## config.mk

```make
export PLATFORM = ihp-sg13g2
export DESIGN_NAME = reg_file
export DESIGN_NICKNAME = d
export VERILOG_FILES = /design/src/rtl/reg_file.sv
export SDC_FILE = /design/constraint.sdc
export NUM_CORES = 2
export LEC_CHECK = 0
export BUFFER_PORTS_ARGS = -buffer_cell sg13g2_buf_2
export CELL_PAD_IN_SITES_DETAIL_PLACEMENT = 0
export CELL_PAD_IN_SITES_GLOBAL_PLACEMENT = 1
export CORE_UTILIZATION = 25
export CTS_BUF_LIST = sg13g2_buf_8 sg13g2_buf_16
export CTS_CLUSTER_DIAMETER = 60
export DETAILED_ROUTE_END_ITERATION = 16
export PLACE_DENSITY_LB_ADDON = 0.12
export SYNTH_ARGS = -nofsm -noshare
export SYNTH_HDL_FRONTEND = slang
export SYNTH_SLANG_ARGS = --single-unit
```

## constraint.sdc

```tcl
create_clock -name i_clock -period 1.7 [get_ports i_clock]
set_input_delay 0.34 -clock i_clock [delete_from_list [all_inputs] [get_ports i_clock]]
set_output_delay 0.34 -clock i_clock [all_outputs]
set_load 0.1 [all_outputs]
```

## src/rtl/reg_file.sv

```systemverilog
// reg_file: MIPS 32 x NB_DATA general-purpose register bank.
//   - writeback port (single write per cycle, gated by i_enable, r0 hard-wired to 0)
//   - two zero-latency combinational read ports (rs / rt)
//   - sequential dump engine streaming every register out, one beat per cycle
// Optional feature macro: REG_FILE_BYPASS_EN
//   defined   -> a same-cycle writeback to the addressed register is forwarded
//                to the rs / rt read ports (write-before-read)
//   undefined -> read ports return stored contents only
// The dump path always reads the stored array and is never bypassed.

module reg_file #(
   parameter int unsigned NB_DATA = 32,
   parameter int unsigned NB_REG  = 5
) (
   input  logic               i_clock,
   input  logic               i_reset,
   input  logic               i_enable,
   input  logic               i_wb_reg_write,
   input  logic [NB_REG-1:0]  i_wb_selected_reg,
   input  logic [NB_DATA-1:0] i_wb_selected_data,
   input  logic [NB_REG-1:0]  i_rs_addr,
   input  logic [NB_REG-1:0]  i_rt_addr,
   output logic [NB_DATA-1:0] o_rs_data,
   output logic [NB_DATA-1:0] o_rt_data,
   input  logic               i_dbg_dump_start,
   output logic               o_dbg_busy,
   output logic               o_dbg_valid,
   output logic [NB_REG-1:0]  o_dbg_index,
   output logic [NB_DATA-1:0] o_dbg_data,
   output logic               o_dbg_last
);

   localparam int unsigned DEPTH    = 2 ** NB_REG;
   localparam int unsigned LAST_IDX = DEPTH - 1;

   typedef enum logic {
      IDLE = 1'b0,
      DUMP = 1'b1
   } state_t;

   // Register storage; entry 0 is never written so it stays at 0.
   logic [NB_DATA-1:0] regs [DEPTH];

   state_t             state;
   state_t             state_next;
   logic [NB_REG-1:0]  idx;
   logic [NB_REG-1:0]  idx_next;

   logic               dbg_valid_next;
   logic               dbg_last_next;
   logic [NB_REG-1:0]  dbg_index_next;
   logic [NB_DATA-1:0] dbg_data_next;

   logic               wr_en_c;
   logic               idx_is_last_c;

   assign wr_en_c       = i_enable & i_wb_reg_write & (i_wb_selected_reg != '0);
   assign idx_is_last_c = (idx == NB_REG'(LAST_IDX));

   // Register array: synchronous clear, gated writeback, r0 protected.
   always_ff @(posedge i_clock) begin
      if (i_reset) begin
         for (int unsigned i = 0; i < DEPTH; i++) begin
            regs[i] <= '0;
         end
      end else if (wr_en_c) begin
         regs[i_wb_selected_reg] <= i_wb_selected_data;
      end
   end

   // Read port A: address 0 forced to 0, optional same-cycle forwarding.
   always_comb begin
      o_rs_data = '0;
      if (i_rs_addr != '0) begin
         o_rs_data = regs[i_rs_addr];
      end
`ifdef REG_FILE_BYPASS_EN
      if (wr_en_c && (i_wb_selected_reg == i_rs_addr)) begin
         o_rs_data = i_wb_selected_data;
      end
`endif
   end

   // Read port B: same structure as port A.
   always_comb begin
      o_rt_data = '0;
      if (i_rt_addr != '0) begin
         o_rt_data = regs[i_rt_addr];
      end
`ifdef REG_FILE_BYPASS_EN
      if (wr_en_c && (i_wb_selected_reg == i_rt_addr)) begin
         o_rt_data = i_wb_selected_data;
      end
`endif
   end

   // Dump FSM state, walk index and registered beat outputs.
   always_ff @(posedge i_clock) begin
      if (i_reset) begin
         state       <= IDLE;
         idx         <= '0;
         o_dbg_valid <= 1'b0;
         o_dbg_last  <= 1'b0;
         o_dbg_index <= '0;
         o_dbg_data  <= '0;
      end else begin
         state       <= state_next;
         idx         <= idx_next;
         o_dbg_valid <= dbg_valid_next;
         o_dbg_last  <= dbg_last_next;
         o_dbg_index <= dbg_index_next;
         o_dbg_data  <= dbg_data_next;
      end
   end

   // Dump FSM next-state and beat generation; start is ignored while dumping.
   always_comb begin
      state_next     = state;
      idx_next       = idx;
      dbg_valid_next = 1'b0;
      dbg_last_next  = 1'b0;
      dbg_index_next = o_dbg_index;
      dbg_data_next  = o_dbg_data;

      case (state)
         IDLE: begin
            if (i_dbg_dump_start) begin
               state_next = DUMP;
               idx_next   = '0;
            end
         end
         DUMP: begin
            // Array value sampled before this edge's write lands.
            dbg_valid_next = 1'b1;
            dbg_index_next = idx;
            dbg_data_next  = regs[idx];
            dbg_last_next  = idx_is_last_c;
            idx_next       = idx + NB_REG'(1);
            if (idx_is_last_c) begin
               state_next = IDLE;
            end
         end
         default: begin
            state_next = IDLE;
         end
      endcase
   end

   assign o_dbg_busy = (state == DUMP);

endmodule

```

==> results.toml <==
[floorplan]
start_util_pct = 25.1
fp.coreArea_sq_um = 506000
ios = 156
n_tap_cell = 0
die_area_sq_um = 558000
rows = 188
die_h_microns = 747
chipWidth_microns = 747

[global_route]
grt_pass1_vias = 59572
grt_overflow_total = 0
grt_pass1_wl_microns = 605000
grt_start_max_net_pins = 9
grt_usage_pct = 10.1
antenna_found_initial = 21

[run_status]
violations = "fanout limit, setup timing"
status = "complete, but fails checks"

[logic_synthesis]
syn-mean-instance-area_sq_um = 19.0
synth_xor_xnor_area_share_pct = 0.0229
synth_cell_types = 36
ys_ff_latch = 1037
synth_comb_area_leader = "multiplexers"
yosysSeqAreaShare_pct = 40.1
synthTopCellsByArea = "dfrbpq_1 (40%), mux4_1 (21%), nand2_1 (11%)"
syn_area_sq_um = 127000
synth_mux_area_share_pct = 24.6
synthCells = 6680
synth_top_area_share_pct = 40.1
yosysWarnings = 1
yosys.area_share.simple_pct = 14.7
synth_top_area_cell = "dfrbpq_1"
synth-compound-area-share_pct = 10.8

[timing]
slew_headroom_pct = 77.4
tightest_slew_ns = 0.567
max_freq_mhz = 444
grt_setup_unrepaired = "true"
fin_skew_ns = 0.0103
drv_fanout = 1
finalHoldViolCount = 0
post-route-period-util_pct = 133
final.setup.tns_ns = -20.54
period_needed_ns = 2.25
whs_ns = 0.156
finalWorstSetupSlack_ns = -0.554
setup_viol_count_final = 64
slew_violations = 0

[cts]
clockBufferDepth = 4
clk_pin_slew_ns = 0.02
ctsHtreeMaxLevel = 5
clk_latency_ns = 0.44
clock_sinks = 1037
cts_root_buf = "buf_16"
cts_tree = "built"
cts_made_buffers = 242

[finish]
nNetsFinal = 9059
area_delta_synth_final_pct = 33.3
fin_area_sq_um = 169000
layout_common_cells = "nand2_1 (1,884), o21ai_1 (1,081), tiehi (1,037)"
final_common_cell = "nand2_1"
drive_above_1_share_pct = 22.5

[worst_setup_path]
criticalPathCategory = "input pin to primary output"
critPathLaunchType = "input pin"
arrival_ns = 1.91
critPathMaxFanout = 5
cp.required_ns = 1.36
setup.worst_path.end_class = "primary output"

[pwr]
power_density_nw_per_um2 = 459
leakage_nw = 22400
ir_drop_mv = 31.2
power.total_w = 0.0777

[route]
drt-initial-drc-count = 3340
vias_per_cell = 6.39
dr_wl_metal4_microns = 9130
drt_drc_violations_left = 0
routedWlPerCell_microns = 49.2
drtAntennaViolNets = 0
drt_pass1_iterations = 5
metal2_length_microns = 228000
routed_wl_microns = 452000
vias = 58703
wl_metal3_microns = 215000

[min_path]
worstHoldPathType = "input pin to register"

[placed_design]
place_congestion = 0.458
pre_cts_slack_ns = -0.830
place_area_sq_um = 148000
dpl.hpwl_microns = 358000
port_buffers = 155

[run]
max_cap_viol_count = 0
[registers in the layout, indices dropped and copies added (netlist names)]
| name | count |
|---|---|
| idx | 5 |
| o_dbg_busy | 1 |
| o_dbg_data | 32 |
| o_dbg_index | 5 |
| o_dbg_last | 1 |
| o_dbg_valid | 1 |
| regs | 992 |
[layout make-up]
cell class	count	area, sq um
fill	32242	337000
multi-input combinational	4797	64100
antenna	5	27.2
clock buffer	322	14000
sequential	1037	51100
clock inverter	103	766
tie	1037	7530
timing repair buffer	1837	31300
inverter	55	310
[layer usage]
| layer | GRT usage [%] | share of wire, % | vias to the layer above |
|---|---|---|---|
| Metal1 | - | - | 29315 |
| Metal2 | 23.1 | 50 | 28256 |
| Metal3 | 17.6 | 48 | 1106 |
| Metal4 | 0.116 | 2.0 | 26 |
| Metal5 | 0 | 0.063 | - |
[per-stage QoR]
step                std cells  util [%]
floorplan                7716         -
finish                   9193      33.4
global route             9188      33.4
CTS                      9136      33.1
global placement         8588      29.2
detailed placement       8590      29.2
[final timing paths]
kind	slack, ns	to	cells after the start	start
max reg2reg	0.16	o_dbg_data[17]	9	idx[1]
min	0.16	regs[24][20]	3	i_wb_selected_data[20]
max	-0.55	o_rt_data[0]	15	i_rt_addr[2]
min reg2reg	0.30	o_dbg_index[4]	2	o_dbg_index[4]
[synth_stat cells, drive strengths merged]
master,instances
nand2,2093
o21ai,1081
dfrbpq,1037
buf,790
mux4,687
mux2,277
a22oi,152
a21oi,106
nor2,102
a221oi,61
inv,55
nor2b,52
nand3,49
a21o,35
and2,22
nor3,20
nor4,20
nand4,18
nand2b,11
or2,3
or3,3
xnor2,2
and3,1
nand3b,1
or4,1
tiehi,1
[what timing repair did]
action                                  in CTS  in global routing
endpoints found under the hold margin       37                  1
hold buffers                                13                  1
gates resized for setup                    453                201
endpoints found under the setup margin      88                 83
pin swaps                                   97                 88
setup buffers                              118                 69
[critical path, stage by stage]
cell and delay, ns:
buf_16 0.07, nor2_2 0.09, buf_8 0.10, buf_8 0.07, buf_16 0.06, nand2_2 0.09, buf_16 0.11, buf_16 0.07
buf_16 0.07, buf_16 0.07, o21ai_1 0.08, a221oi_1 0.06, a22oi_1 0.31, buf_4 0.21, buf_16 0.09
[cell families after synthesis]
group	after synthesis
xor gates and xnor gates	2
buffers and inverters	845
and+or+nand+nor	2396
muxes	964
DFF	1037
other	1
AOI/OAI and AO/OA	1435
[report_power, final]
group / internal (W) / total, W / switching (W)
sequential: 0.0332 / 0.0333 / 0.0000762
combinational: 0.00364 / 0.00656 / 0.00292
clock: 0.0265 / 0.0378 / 0.0113
total: 0.0634 / 0.0777 / 0.0143
Power figures use the tool's default switching activity.
